===== src/rtl/seg_display_reader.sv =====
// ---------------------------------------------------------------------------
// seg_display_reader
//
// Passive monitor for a four-digit, multiplexed seven-segment scan bus.
// It watches the active-low digit select and the active-low segment lines,
// waits until each {ctrlBits, dispcode} pair has been held steady, decodes
// the segment pattern back to a hex nibble, and publishes a full 16-bit word
// once every digit position has been seen. The block never drives the bus.
//
// Parameters
//   STABLE_CYCLES : consecutive rising edges a pair must be held before it
//                   is accepted (>= 2)
//
// Ports
//   CLK         in   system clock, rising edge
//   RST         in   asynchronous reset, active low
//   ctrlBits    in   [3:0] digit anode select, active low (1110 = digit 0)
//   dispcode    in   [7:0] segments, active low, {dp,g,f,e,d,c,b,a}
//   digits      out  [15:0] last complete frame {d3,d2,d1,d0}
//   dp          out  [3:0] decimal point per digit of last frame (1 = lit)
//   frame_valid out  one-cycle pulse when digits/dp update
//   changed     out  one-cycle pulse with frame_valid when digits changed
//   decode_err  out  sticky flag, an accepted pattern was not a hex glyph
// ---------------------------------------------------------------------------
module seg_display_reader #(
    parameter int STABLE_CYCLES = 4
) (
    input  logic        CLK,
    input  logic        RST,
    input  logic [3:0]  ctrlBits,
    input  logic [7:0]  dispcode,
    output logic [15:0] digits,
    output logic [3:0]  dp,
    output logic        frame_valid,
    output logic        changed,
    output logic        decode_err
);

    localparam int STAB_W = $clog2(STABLE_CYCLES + 1);
    localparam logic [STAB_W-1:0] STAB_MAX = STAB_W'(STABLE_CYCLES);
    localparam logic [STAB_W-1:0] STAB_ACC = STAB_W'(STABLE_CYCLES - 1);

    // Maps the seven active-low segment lines to {valid, nibble}.
    function automatic logic [4:0] decode_seg(input logic [6:0] seg);
        logic [4:0] result;
        case (seg)
            7'h40:   result = {1'b1, 4'h0};
            7'h79:   result = {1'b1, 4'h1};
            7'h24:   result = {1'b1, 4'h2};
            7'h30:   result = {1'b1, 4'h3};
            7'h19:   result = {1'b1, 4'h4};
            7'h12:   result = {1'b1, 4'h5};
            7'h02:   result = {1'b1, 4'h6};
            7'h78:   result = {1'b1, 4'h7};
            7'h00:   result = {1'b1, 4'h8};
            7'h10:   result = {1'b1, 4'h9};
            7'h08:   result = {1'b1, 4'hA};
            7'h03:   result = {1'b1, 4'hB};
            7'h46:   result = {1'b1, 4'hC};
            7'h21:   result = {1'b1, 4'hD};
            7'h06:   result = {1'b1, 4'hE};
            7'h0E:   result = {1'b1, 4'hF};
            default: result = {1'b0, 4'h0};
        endcase
        return result;
    endfunction

    logic [3:0]        s_ctrl_q,     s_ctrl_d;
    logic [7:0]        s_code_q,     s_code_d;
    logic [STAB_W-1:0] stab_q,       stab_d;
    logic              acc_done_q,   acc_done_d;
    logic [3:0]        seen_q,       seen_d;
    logic [15:0]       shadow_q,     shadow_d;
    logic [3:0]        shadow_dp_q,  shadow_dp_d;
    logic [15:0]       digits_q,     digits_d;
    logic [3:0]        dp_q,         dp_d;
    logic              frame_valid_q, frame_valid_d;
    logic              changed_q,    changed_d;
    logic              decode_err_q, decode_err_d;

    logic              inputs_equal;
    logic [3:0]        slot_sel;
    logic              accept;
    logic [4:0]        decoded;
    logic [3:0]        seen_next;

    // Stability tracking: the sample registers follow the bus every edge and
    // the counter measures how long the bus has matched its own last sample.
    // acc_done stays set for the rest of a stable interval so one held pair
    // is accepted once only.
    always_comb begin
        s_ctrl_d     = ctrlBits;
        s_code_d     = dispcode;
        inputs_equal = (ctrlBits == s_ctrl_q) && (dispcode == s_code_q);

        stab_d = '0;
        if (inputs_equal) begin
            stab_d = (stab_q == STAB_MAX) ? STAB_MAX : stab_q + 1'b1;
        end

        // Only a select with exactly one low bit names a digit; blanking and
        // multi-digit selects are simply never accepted.
        case (ctrlBits)
            4'b1110: slot_sel = 4'b0001;
            4'b1101: slot_sel = 4'b0010;
            4'b1011: slot_sel = 4'b0100;
            4'b0111: slot_sel = 4'b1000;
            default: slot_sel = 4'b0000;
        endcase

        accept = inputs_equal && (slot_sel != 4'b0000) && !acc_done_q &&
                 (stab_d == STAB_ACC);

        acc_done_d = inputs_equal ? (acc_done_q | accept) : 1'b0;
    end

    // Frame assembly: an accepted digit lands in its shadow slot; the accept
    // that completes the set of four publishes the shadow (including the
    // digit accepted on this same edge) and starts a new collection.
    always_comb begin
        decoded       = decode_seg(dispcode[6:0]);
        shadow_d      = shadow_q;
        shadow_dp_d   = shadow_dp_q;
        seen_d        = seen_q;
        seen_next     = seen_q | slot_sel;
        digits_d      = digits_q;
        dp_d          = dp_q;
        frame_valid_d = 1'b0;
        changed_d     = 1'b0;
        decode_err_d  = decode_err_q;

        if (accept) begin
            for (int i = 0; i < 4; i++) begin
                if (slot_sel[i]) begin
                    shadow_d[i*4 +: 4] = decoded[3:0];
                    shadow_dp_d[i]     = ~dispcode[7];
                end
            end

            if (!decoded[4]) begin
                decode_err_d = 1'b1;
            end

            if (seen_next == 4'b1111) begin
                digits_d      = shadow_d;
                dp_d          = shadow_dp_d;
                frame_valid_d = 1'b1;
                changed_d     = (shadow_d != digits_q);
                seen_d        = 4'b0000;
            end else begin
                seen_d = seen_next;
            end
        end
    end

    // State registers; reset discards any partially collected frame.
    always_ff @(posedge CLK or negedge RST) begin
        if (!RST) begin
            s_ctrl_q      <= 4'hF;
            s_code_q      <= 8'hFF;
            stab_q        <= '0;
            acc_done_q    <= 1'b0;
            seen_q        <= 4'b0000;
            shadow_q      <= 16'h0000;
            shadow_dp_q   <= 4'h0;
            digits_q      <= 16'h0000;
            dp_q          <= 4'h0;
            frame_valid_q <= 1'b0;
            changed_q     <= 1'b0;
            decode_err_q  <= 1'b0;
        end else begin
            s_ctrl_q      <= s_ctrl_d;
            s_code_q      <= s_code_d;
            stab_q        <= stab_d;
            acc_done_q    <= acc_done_d;
            seen_q        <= seen_d;
            shadow_q      <= shadow_d;
            shadow_dp_q   <= shadow_dp_d;
            digits_q      <= digits_d;
            dp_q          <= dp_d;
            frame_valid_q <= frame_valid_d;
            changed_q     <= changed_d;
            decode_err_q  <= decode_err_d;
        end
    end

    assign digits      = digits_q;
    assign dp          = dp_q;
    assign frame_valid = frame_valid_q;
    assign changed     = changed_q;
    assign decode_err  = decode_err_q;

endmodule


===== config.mk =====
export PLATFORM = asap7
export DESIGN_NAME = seg_display_reader
export DESIGN_NICKNAME = d
export VERILOG_FILES = /design/src/rtl/seg_display_reader.sv
export SDC_FILE = /design/constraint.sdc
export NUM_CORES = 1
export LEC_CHECK = 0
export ABC_AREA = 1
export ABC_CLOCK_PERIOD_IN_PS = 695
export BUFFER_PORTS_ARGS = -buffer_cell BUFx2_ASAP7_75t_R
export CAP_MARGIN = 20
export CORE_MARGIN = 1
export CORE_UTILIZATION = 66
export CORNER = TC
export CTS_CLUSTER_SIZE = 40
export DETAILED_ROUTE_END_ITERATION = 10
export GPL_TIMING_DRIVEN = 1
export PLACE_DENSITY = 0.87
export SYNTH_ARGS = -nofsm -noshare
export SYNTH_HDL_FRONTEND = slang
export SYNTH_SLANG_ARGS = --single-unit

===== constraint.sdc =====
# times in ps, capacitances in fF
create_clock -name CLK -period 695 [get_ports CLK]
set_input_delay 104.25 -clock CLK [delete_from_list [all_inputs] [get_ports CLK]]
set_output_delay 104.25 -clock CLK [all_outputs]
set_load 1 [all_outputs]

=== After elaboration in Yosys (flattened, before gate mapping) ===
Cells that the tools add are included.

* Register bits after elaboration: 63
* Output and inout port bits: 23
* Word-level logic and storage cells: 73
* Bits of input ports: 14

* Muxes and demuxes: 22
* Bitwise operators: 4
* Reduce and logical (&&, ||, !) cells: 9
* Add/subtract/negate cells: 1
* Equal/unequal tests: 25

{| class="wikitable"
|+ Operators with widths
! kind !! number
|-
| one-hot mux 5 bit (16 select lines) || 1
|-
| two-way mux 4 bit || 9
|-
| equality test 7 bit, second input constant || 4
|-
| equality test 7 x 5 -> 1 bit, second input constant || 3
|-
| equality test 7 x 6 -> 1 bit, second input constant || 3
|-
| equality test 4 bit, second input constant || 4
|-
| inequality test 16 bit || 1
|-
| one-hot mux 4 bit (4 select lines) || 1
|-
| equality test 7 x 2 -> 1 bit, second input constant || 2
|-
| equality test 7 x 4 -> 1 bit, second input constant || 2
|-
| two-way mux 1 bit || 9
|-
| equality test 8 bit || 1
|-
| equality test 7 x 3 -> 1 bit, second input constant || 1
|-
| zero test 7 bit || 1
|-
| two-way mux 3 bit || 2
|-
| equality test 4 x 3 -> 1 bit, second input constant || 1
|-
| equality test 4 bit || 1
|-
| logical AND 1 bit || 4
|-
| OR 4 bit || 1
|-
| AND reduction 2 bit || 2
|-
| nonzero test 4 bit || 1
|-
| adder 3 x 1 -> 3 bit, second input constant || 1
|-
| equality test 3 x 2 -> 1 bit, second input constant || 1
|-
| equality test 3 bit, second input constant || 1
|-
| other kinds (3) || 4
|}

=== Longest topological paths before layout ===
Gate-level depths: netlist (run 1).

* Depth after elaboration: 10
* Mapped depth: 14
* Depth with buffers taken out: 13

=== Worst setup path before layout (run 1) ===
Ideal clock, no wire load.

* Path type: input -> register
* Start point: input port dispcode[1]
* End point: register changed_q (netlist: changed)
* Setup slack: 338.4 ps
* Setup time: 22.2 ps
* Stages on the path: 13
* Buffers on the path: 1
* Arrival time: 334.5 ps
* Required time: 672.8 ps
* Path through: BUFx6f INVx3 NOR2x1 NAND2x2 OAI22x1 NOR2x1 AOI21x1 OAI21x1 NAND2x1 NOR2x1 NAND2x1 NOR2x1 AOI21x1

* Cells in the longest elaborated chain, start to end: 7
* Elaborated cells between the ends (all ways): 35
* Those cells by class: eq/ne: 18; mux: 12; reduce/logical: 5

{| class="wikitable"
|+ Ends and longest elaborated chain
! element !! line !! RTL
|-
| start: declaration || 31 || <nowiki>input logic [7:0] dispcode,</nowiki>
|-
| equality test 7 x 4 -> 1 bit (tied with other cells) || 46 || <nowiki>case (seg)</nowiki>
|-
| one-hot mux 5 bit (16 select lines) || 46 ||
|-
| two-way mux 4 bit || 134 || <nowiki>if (slot_sel[i]) begin</nowiki>
|-
| two-way mux 4 bit || 132 || <nowiki>if (accept) begin</nowiki>
|-
| inequality test 16 bit || 148 || <nowiki>changed_d = (shadow_d != digits_q);</nowiki>
|-
| two-way mux 1 bit || 144 || <nowiki>if (seen_next == 4'b1111) begin</nowiki>
|-
| two-way mux 1 bit (*) || 132 ||
|-
| named net changed_d || 78 || <nowiki>logic changed_q, changed_d;</nowiki>
|-
| end signal: assignment || 182 || <nowiki>changed_q <= changed_d;</nowiki>
|-
| end: declaration || 78 ||
|}

The timed path passes the listed nets; every way through them passes the cells marked *. The select of a mux whose other input is x is not followed.
A chain may end at the register's enable or synchronous reset.

=== Worst setup path after layout (run 1) ===
* Start point: input port ctrlBits[0]
* End point: register digits_q[12] (netlist: digits[12])

* Cells in the longest elaborated chain, start to end: 7
* Elaborated cells between the ends (all ways): 18
* Those cells by class: eq/ne: 7; mux: 4; bitwise: 1; reduce/logical: 6

{| class="wikitable"
|+ Ends and longest elaborated chain
! element !! line !! RTL
|-
| start: declaration || 30 || <nowiki>input logic [3:0] ctrlBits,</nowiki>
|-
| equality test 4 x 3 -> 1 bit or equality test 4 bit (tied branches) || 103 || <nowiki>case (ctrlBits)</nowiki>
|-
| one-hot mux 4 bit (4 select lines) || 103 ||
|-
| nonzero test 4 bit || 111 || <nowiki>accept = inputs_equal && (slot_sel != 4'b0000) && !acc_done_q &&</nowiki>
|-
| logical AND 1 bit (3 in a row) || 111 ||
|-
| AND reduction 2 bit (no line) || n/a ||
|-
| end signal: assignment || 179 || <nowiki>digits_q <= digits_d;</nowiki>
|-
| end: declaration || 75 || <nowiki>logic [15:0] digits_q, digits_d;</nowiki>
|}

Parallel ways exist; a longest one is shown, timed or not. The select of a mux whose other input is x is not followed.

==> results.cfg, run 1 <==
[critical_path]
worst_path_max_delay_cell = AND3x1
reg2regPathDepth = 8
path_class = input port to flop
cp_num_buf_inv = 2
crit_family = simple AND/OR/NAND/NOR gates
required_ps = 748
worstPathArrival_ps = 519
start_kind = input port
crit_cells = 10
path_max_fanout = 26
end_kind = flop
critPathMostFrequentCell = NAND2x1
cp_cell_sequence = BUFx2, AND2x2, AND3x1, INVx2, NAND2x1, OA21x2, AND3x4, NAND3x2, NAND2x1, OAI21x1
crit_path_max_incr_delay_ps = 74

[place]
place_congestion = 0.588
hpwl_um = 990
io_buffers = 36

[routing]
routed_wl_mm = 1.29
num_vias = 4743
firstDrtPassIters = 4
wl_per_cell_um = 1.87
drtIter0Drc = 63
viasPerCell = 6.87
drtAntennaViolNets = 0
drc = 0

[sta]
fmax_mhz = 2150
timing_hold_violations_final = 0
worstMarginPinSlew_ps = 240
min_period_ps = 466
holdWs_ps = 41.7
final_max_slew_viol_count = 0
skew_ps = 5.86
finalCritPeriodShare_pct = 67.1
setup_viol = 0
grt_setup_unrepaired = false
maxSlewHeadroom_pct = 25.1
setup-tns-final_ps = 0

[yosys]
synthAdderAreaFrac_pct = 0
synth-simple-area-share_pct = 32.4
synth_xor_area_share_pct = 2.77
yosys.area.top_type = DFFASRHQNx1
syn_avg_cell_area_sq_um = 0.136
synth.top_cell.area_share_pct = 33.8
synth_area_sq_um = 70.6
syn_inst = 520
synth-seq-cells = 63
synth_area_leaders = DFFASRHQNx1 34%, OAI21x1 12%, NOR2x1 8.4%
synth_comb_area_leader = simple AND/OR/NAND/NOR gates
ys_types = 42
synth-compound-area-share_pct = 21.7
yosysSeqAreaShare_pct = 33.8
ys_warn_count = 1

[finish]
final_nets = 623
diodes = 0
final_util_pct = 73.0
drive_above_1_share_pct = 20.8
syn2layout_area_growth_pct = 9.42

[clock_tree]
root_buffer = BUFx2
post-cts-setup-buffer-count = 0
insertion_delay_ps = 65
cts.sinks = 63
cts_hold_buf = 0
clk_pin_slew_ps = 33
ctsLongestPathBuffers = 2
cts_buffers = 9
cts_tree = done
post_cts_resized = 0
cts_max_level = 3

[grt]
grt_usage_pct = 10.9
grt_use_m4_pct = 2.35
grt-busiest-layer = M2
use_m3_pct = 23.0
grt_max_degree = 41
grt_first_pass_wirelength_mm = 2.12
overflow = 0
globalRoutem2Util_pct = 25.0
grt_pass1_vias = 4443

[floorplanning]
die_w_um = 12.3
core_area_sq_um = 106
dieArea_sq_um = 152
rows = 38
ioPinCount = 37
start_util_pct = 66.7
die_height_um = 12.3

[power_and_ir_drop]
leakage_nw = 60.0
power_density_nw_per_um2 = 2430
peakVddDrop_mv = 1.37

[run]
maxCapViolations = 0

[worst_hold_path]
holdPathStages = 1
min_path_type = input port to flop

[run_status]
outcome = finished clean
[stage by stage]
stage	worst slack [ps]	total power, mW	instances	instance area, sq um
after global routing	226	0.193	690	77.2
after detailed placement	171	0.107	674	75.4
after global placement	180	0.107	674	75.4
after CTS	240	0.188	690	77.2
after floorplan	338	0.103	582	73.3
final	229	0.188	690	77.2
[layout make-up]
type                    count  area (sq um)
flip-flops and latches     63          23.9
tie cells                  63          2.76
multi-input cells         361          40.2
clock buffers              14          1.62
fillers                   550          28.6
inverters                  74          3.65
well taps                  76          2.22
repair buffers             37          2.71
clock inverters             2         0.204
[final timing paths]
check                         endpoint  slack, ps   startpoint
hold reg to reg             decode_err         57   decode_err
max in group asynchronous  s_ctrl_q[1]        473          RST
setup reg to reg            digits[12]        314  s_ctrl_q[1]
min in group asynchronous   digits[10]         70          RST
setup / recovery            digits[12]        229  ctrlBits[0]
hold / removal             s_ctrl_q[3]         42  ctrlBits[3]
[state kept, by name (all words and copies together) (netlist names), 3 cells and up]
register	count
digits	16
shadow_q	16
s_code_q	8
dp	4
s_ctrl_q	4
seen_q	4
shadow_dp_q	4
stab_q	3
[cell families after synthesis]
family / after synthesis
other: 1
flip-flops: 63
AND/OR/NAND/NOR: 212
AO/OA/AOI/OAI: 137
XOR/XNOR: 12
buffers and inverters: 95
[per-layer routing]
metal,wire [um],vias to the layer above
M1,-,1779
M2,430,2584
M3,665,341
M4,158,39
M5,33,0
M6,0,0
M7,0,-
[cell usage after synthesis (all sizes together)]
library cell / n
NAND3: 25
TIEHI: 1
XOR2: 5
AO221: 1
OAI21: 75
XNOR2: 7
AOI211: 1
OA21: 3
AND4: 1
AND2: 12
OR2: 4
AOI21: 22
OAI22: 4
DFFASRHQN: 63
BUF: 21
AO21: 29
NAND2: 71
NOR3: 5
INV: 74
AND5: 1
NOR2: 74
AOI22: 1
OR3: 2
AND3: 13
AO22: 1
OR4: 4
[power breakdown]
part	leakage [nW]	switching (mW)	internal [mW]
logic	47.0	0.0210	0.00863
clock network	2.27	0.0411	0.0423
registers	10.7	0.000643	0.0743
total	60.0	0.0627	0.125
[cells in the final DEF (no fill, tap or decap), drive strengths merged]
cell,instances
NAND2,71
AO221,1
BUF,51
AOI21,22
OA21,3
AO22,1
OR2,4
AOI22,1
XNOR2,7
AND2,12
OAI22,4
AO21,29
OR3,2
OAI21,75
AND5,1
TIEHI,63
INV,76
AND4,1
DFFASRHQN,63
NAND3,25
AOI211,1
NOR3,5
OR4,4
NOR2,74
AND3,13
XOR2,5
Note: power is estimated with default switching activity, not from simulation.
==> run 2, diff against run 1 <==
ABC_CLOCK_PERIOD_IN_PS = 410   (was 695)
CORE_UTILIZATION = 56   (was 66)
PLACE_DENSITY = 0.79   (was 0.87)
clock period = 410 ps   (was 695 ps; I/O delays follow)
==> run 2 against run 1 <==
Combinational power grew 73%. Critical endpoint is now digits[15]. Critical path type is now flop to flop. Utilization fell by 9.6 points. Register-to-register slack got worse by 230 ps. Flip-flop and latch count unchanged. Die area grew 15%. Highest routed layer unchanged. Global-route usage decreased by 1.0 points. Clock-buffer cell count shrank 3. Sequential power increased by 71%. Clock power grew 50%. Worst hold slack worse by 37 ps.
==> results.cfg, run 2 (synthesized netlist as in run 1, its figures left out) <==
[place]
hpwl_mm = 1.02
io_buffers = 36
place_congestion = 0.578

[floorplanning]
core_area_sq_um = 124
dieArea_sq_um = 175
ioPinCount = 37
start_util_pct = 57.0
die_height_um = 13.2
rows = 41
die_w_um = 13.2

[sta]
worstMarginPinSlew_ps = 193
timing_hold_violations_final = 0
grt_setup_unrepaired = false
setup-tns-final_ps = 0
setup_viol = 0
finalCritPeriodShare_pct = 79.8
maxSlewHeadroom_pct = 39.8
skew_ps = 3.98
min_period_ps = 327
final_max_slew_viol_count = 0
fmax_mhz = 3060

[routing]
viasPerCell = 6.67
num_vias = 4735
drc = 0
wl_per_cell_um = 1.92
drtIter0Drc = 87
routed_wl_mm = 1.36
drtAntennaViolNets = 0
firstDrtPassIters = 3

[clock_tree]
post-cts-setup-buffer-count = 0
cts_tree = done
cts_buffers = 9
cts.sinks = 63
ctsLongestPathBuffers = 2
clk_pin_slew_ps = 22
insertion_delay_ps = 64
cts_max_level = 3
root_buffer = BUFx4
post_cts_resized = 0

[grt]
grt_pass1_vias = 4488
grt_first_pass_wirelength_mm = 2.21
grt_max_degree = 37
grt_usage_pct = 9.92
overflow = 0

[finish]
drive_above_1_share_pct = 22.6
final_common_cell = OAI21x1
fillerInstances = 654
final_nets = 637
final_util_pct = 63.3
diodes = 0
syn2layout_area_growth_pct = 11.1
final_cell_mix = 75 x OAI21x1, 68 x NOR2x1, 63 x DFFASRHQNx1, 63 x TIEHIx1, 56 x INVx1

[run]
maxCapViolations = 0

[critical_path]
start_kind = flop
path_max_fanout = 20
end_kind = flop
path_class = flop to flop
required_ps = 453
worstPathArrival_ps = 371

[run_status]
outcome = finished clean

[power_and_ir_drop]
leakage_nw = 62.0
peakVddDrop_mv = 3.20
power_density_nw_per_um2 = 3880

[worst_hold_path]
min_path_type = input port to flop
-- run 2: cell types whose count changed in the layout (fill, tap and decap cells not counted), sizes merged --
cell	delta
BUF	+11
INV	+3
-- run 2: worst max-delay path: stages, from the launching register on --
cell	delay (ps)
DFFASRHQNx1	72
XOR2x2	41
AND5x1	40
AND3x1	35
NAND2x1	14
NOR2x1	21
NAND2x1	11
BUFx3	44
OAI21x1	23
-- run 2: area by class of cell --
class                      count  area, sq um  share of cell area, %
clock buffer                  11         1.17                   1.49
clock inverter                 5        0.394                  0.502
inverter                      74         3.65                   4.65
multi-input combinational    361         40.2                   51.3
sequential                    63         23.9                   30.5
tap                           82         2.39                   3.05
tie                           63         2.76                   3.52
timing repair buffer          51         3.95                   5.04
-- run 2: final timing paths --
check	from	slack (ps)	depth (start not counted)	end
min in group asynchronous	RST	23	1	shadow_q[10]
max reg2reg	s_code_q[2]	83	8	digits[15]
min	ctrlBits[2]	5	1	s_ctrl_q[2]
min reg2reg	decode_err	55	1	decode_err
max in group asynchronous	RST	273	2	shadow_q[5]
max	s_code_q[2]	83	8	digits[15]
-- run 2: per-layer routing --
metal,vias up,wire [um],part of all wire [%],global-route usage (%)
M1,1806,-,-,-
M5,0,32,2.4,3.01
M6,0,0,0,0
M7,-,0,0,0
M2,2635,470,35,22.1
M4,35,126,9.3,2.00
M3,259,730,54,21.3
-- run 2: power breakdown --
group	leakage [nW]	total [mW]	switching (mW)	internal, mW
registers	10.7	0.128	0.00110	0.126
logic	49.5	0.0514	0.0358	0.0155
clock network	1.82	0.125	0.0701	0.0550
-- run 2: repair_timing --
| item | in CTS | in global routing |
|---|---|---|
| hold buffers | 0 | 3 |
| setup endpoints to repair | 0 | 0 |
| hold endpoints to repair | 0 | 3 |
-- run 2: metrics by stage --
step / std cells / power, mW / setup slack (ps) / cell area (sq um) / hold WS, ps
global placement: 691 / 0.181 / 41.3 / 76.6 / 56.1
finish: 710 / 0.304 / 82.8 / 78.4 / 4.70
detailed placement: 691 / 0.182 / 38.1 / 76.6 / 56.5
global route: 710 / 0.315 / 73.9 / 78.4 / 0.599
CTS: 707 / 0.305 / 83.4 / 78.1 / 1.98
floorplan: 582 / 0.174 / 96.1 / 73.3 / 34.8
==> run 3, diff against run 2 <==
ABC_CLOCK_PERIOD_IN_PS = 313   (was 410)
CORE_UTILIZATION = 61   (was 56)
PLACE_DENSITY = 0.81   (was 0.79)
clock period = 313 ps   (was 410 ps; I/O delays follow)
==> run 3 against run 2 <==
Total power grew 38%. Maximum frequency grew 7.8%. Critical endpoint is now digits[11]. Critical path type unchanged. Sequential share of layout area shrank 2.6 points. First-iteration DRC count shrank 25%.
==> results.cfg, run 3 (synthesized netlist as in run 1, its figures left out) <==
[finish]
drive_above_1_share_pct = 31.0
syn2layout_area_growth_pct = 21.3
final_cell_area_sq_um = 85.6
final_cell_mix = 75 x OAI21x1, 72 x BUFx3, 68 x NOR2x1
diodes = 0
final_common_cell = OAI21x1
final_nets = 713

[place]
place_congestion = 0.562
place_area_sq_um = 83.4
io_buffers = 36
hpwl_mm = 1.15

[clock_tree]
post-cts-setup-buffer-count = 0
insertion_delay_ps = 63
cts_max_level = 3
clk_pin_slew_ps = 21
cts_buffers = 9
cts_tree = done
root_buffer = BUFx4
cts.sinks = 63
ctsLongestPathBuffers = 2

[critical_path]
end_kind = flop
required_ps = 358
start_kind = flop
path_max_fanout = 6
worstPathArrival_ps = 348
r2r-end = digits[11]
reg2regPathDepth = 8
path_class = flop to flop
rr_startpoint = s_code_q[2]
rrSetupSlack_ps = 10

[run_status]
outcome = finished clean

[sta]
min_period_ps = 303
setup-tns-final_ps = 0
skew_ps = 3.84
maxSlewHeadroom_pct = 38.6
final_max_slew_viol_count = 0
grt_setup_unrepaired = false
finalCritPeriodShare_pct = 96.9
timing_hold_violations_final = 0
setup_viol = 0
fmax_mhz = 3300
worstMarginPinSlew_ps = 197

[power_and_ir_drop]
peakVddDrop_mv = 2.66
power_density_nw_per_um2 = 4920
leakage_nw = 76.4

[worst_hold_path]
holdPathStages = 2
holdPathEnd = s_ctrl_q[3]
min_path_type = input port to flop
min_from = ctrlBits[3]

[grt]
grt_usage_pct = 11.1
grt_first_pass_wirelength_mm = 2.33
overflow = 0
grt_max_degree = 36
grt_pass1_vias = 4991

[floorplanning]
ioPinCount = 37
die_w_um = 12.8
start_util_pct = 62.7
core_area_sq_um = 113
die_height_um = 12.8
rows = 39
dieArea_sq_um = 163

[routing]
routed_wl_mm = 1.42
num_vias = 5105
drtAntennaViolNets = 0
drc = 0
drtIter0Drc = 65
viasPerCell = 6.54
firstDrtPassIters = 3
wl_per_cell_um = 1.82

[run]
maxCapViolations = 0
run 3: changes by cell type in the layout (fill, tap and decap cells not counted):
| cell | change |
|---|---|
| BUFx3 | +61 |
| BUFx6f | +11 |
| BUFx2 | +5 |
| BUFx10 | +2 |
| INVx3 | -2 |
| AND3x1 | -1 |
| AND3x2 | +1 |
| BUFx8 | -1 |
| INVx4 | -1 |
run 3: layout make-up:
class,instances,area (sq um)
tap,78,2.27
clock inverter,2,0.160
clock buffer,13,1.47
inverter,74,3.65
tie,63,2.76
timing repair buffer,127,11.2
sequential,63,23.9
fill,567,27.0
multi-input combinational,361,40.2
run 3: worst max path at each step:
stage | startpoint | to | slack [ps] | depth (start not counted)
after CTS | s_code_q[2] | digits[10] | 8 | 8
final | s_code_q[2] | digits[11] | 10 | 8
after global placement | dispcode[5] | changed | -20 | 13
after floorplan | dispcode[1] | changed | 14 | 13
after detailed placement | dispcode[5] | changed | -23 | 13
after global routing | s_code_q[2] | digits[11] | 1 | 8
run 3: per-stage QoR:
stage               worst slack, ps  power (mW)  hold WS, ps  instances  util, %
floorplan                      13.7       0.228         20.3        582        -
global placement              -19.7       0.249         55.2        759     74.1
detailed placement            -23.4       0.251         56.3        759     74.1
CTS                            7.54       0.422         5.16        781     76.0
global route                   1.25       0.436         3.18        781     76.0
finish                         9.55       0.421         6.70        781     76.0
run 3: report_power, final:
part / switching [mW] / internal [mW] / leakage (nW)
Clock: 0.0861 / 0.0871 / 2.00
Combinational: 0.0501 / 0.0305 / 63.7
Sequential: 0.00145 / 0.166 / 10.7
Total: 0.138 / 0.283 / 76.4
run 3: critical path, cell delays in order, from the launching register on:
cell         delay [ps]
DFFASRHQNx1          72
XOR2x2               41
AND5x1               41
AND3x2               34
NAND3x1              12
NOR2x1               18
NAND2x1              18
BUFx3                30
OAI21x1              15
run 3: timing repair:
| item | CTS | global route |
|---|---|---|
| gates resized for setup | 0 | 1 |
| endpoints found under the setup margin | 0 | 10 |
| endpoints found under the hold margin | 7 | 0 |
| hold buffers | 7 | 0 |
run 3: layer usage:
| metal | wire (um) | track usage [%] | share of wire [%] |
|---|---|---|---|
| M3 | 786 | 25.2 | 55 |
| M4 | 126 | 2.09 | 8.9 |
| M2 | 478 | 23.6 | 34 |
| M7 | 0 | 0 | 0 |
| M5 | 32 | 2.96 | 2.2 |
| M6 | 0 | 0 | 0 |
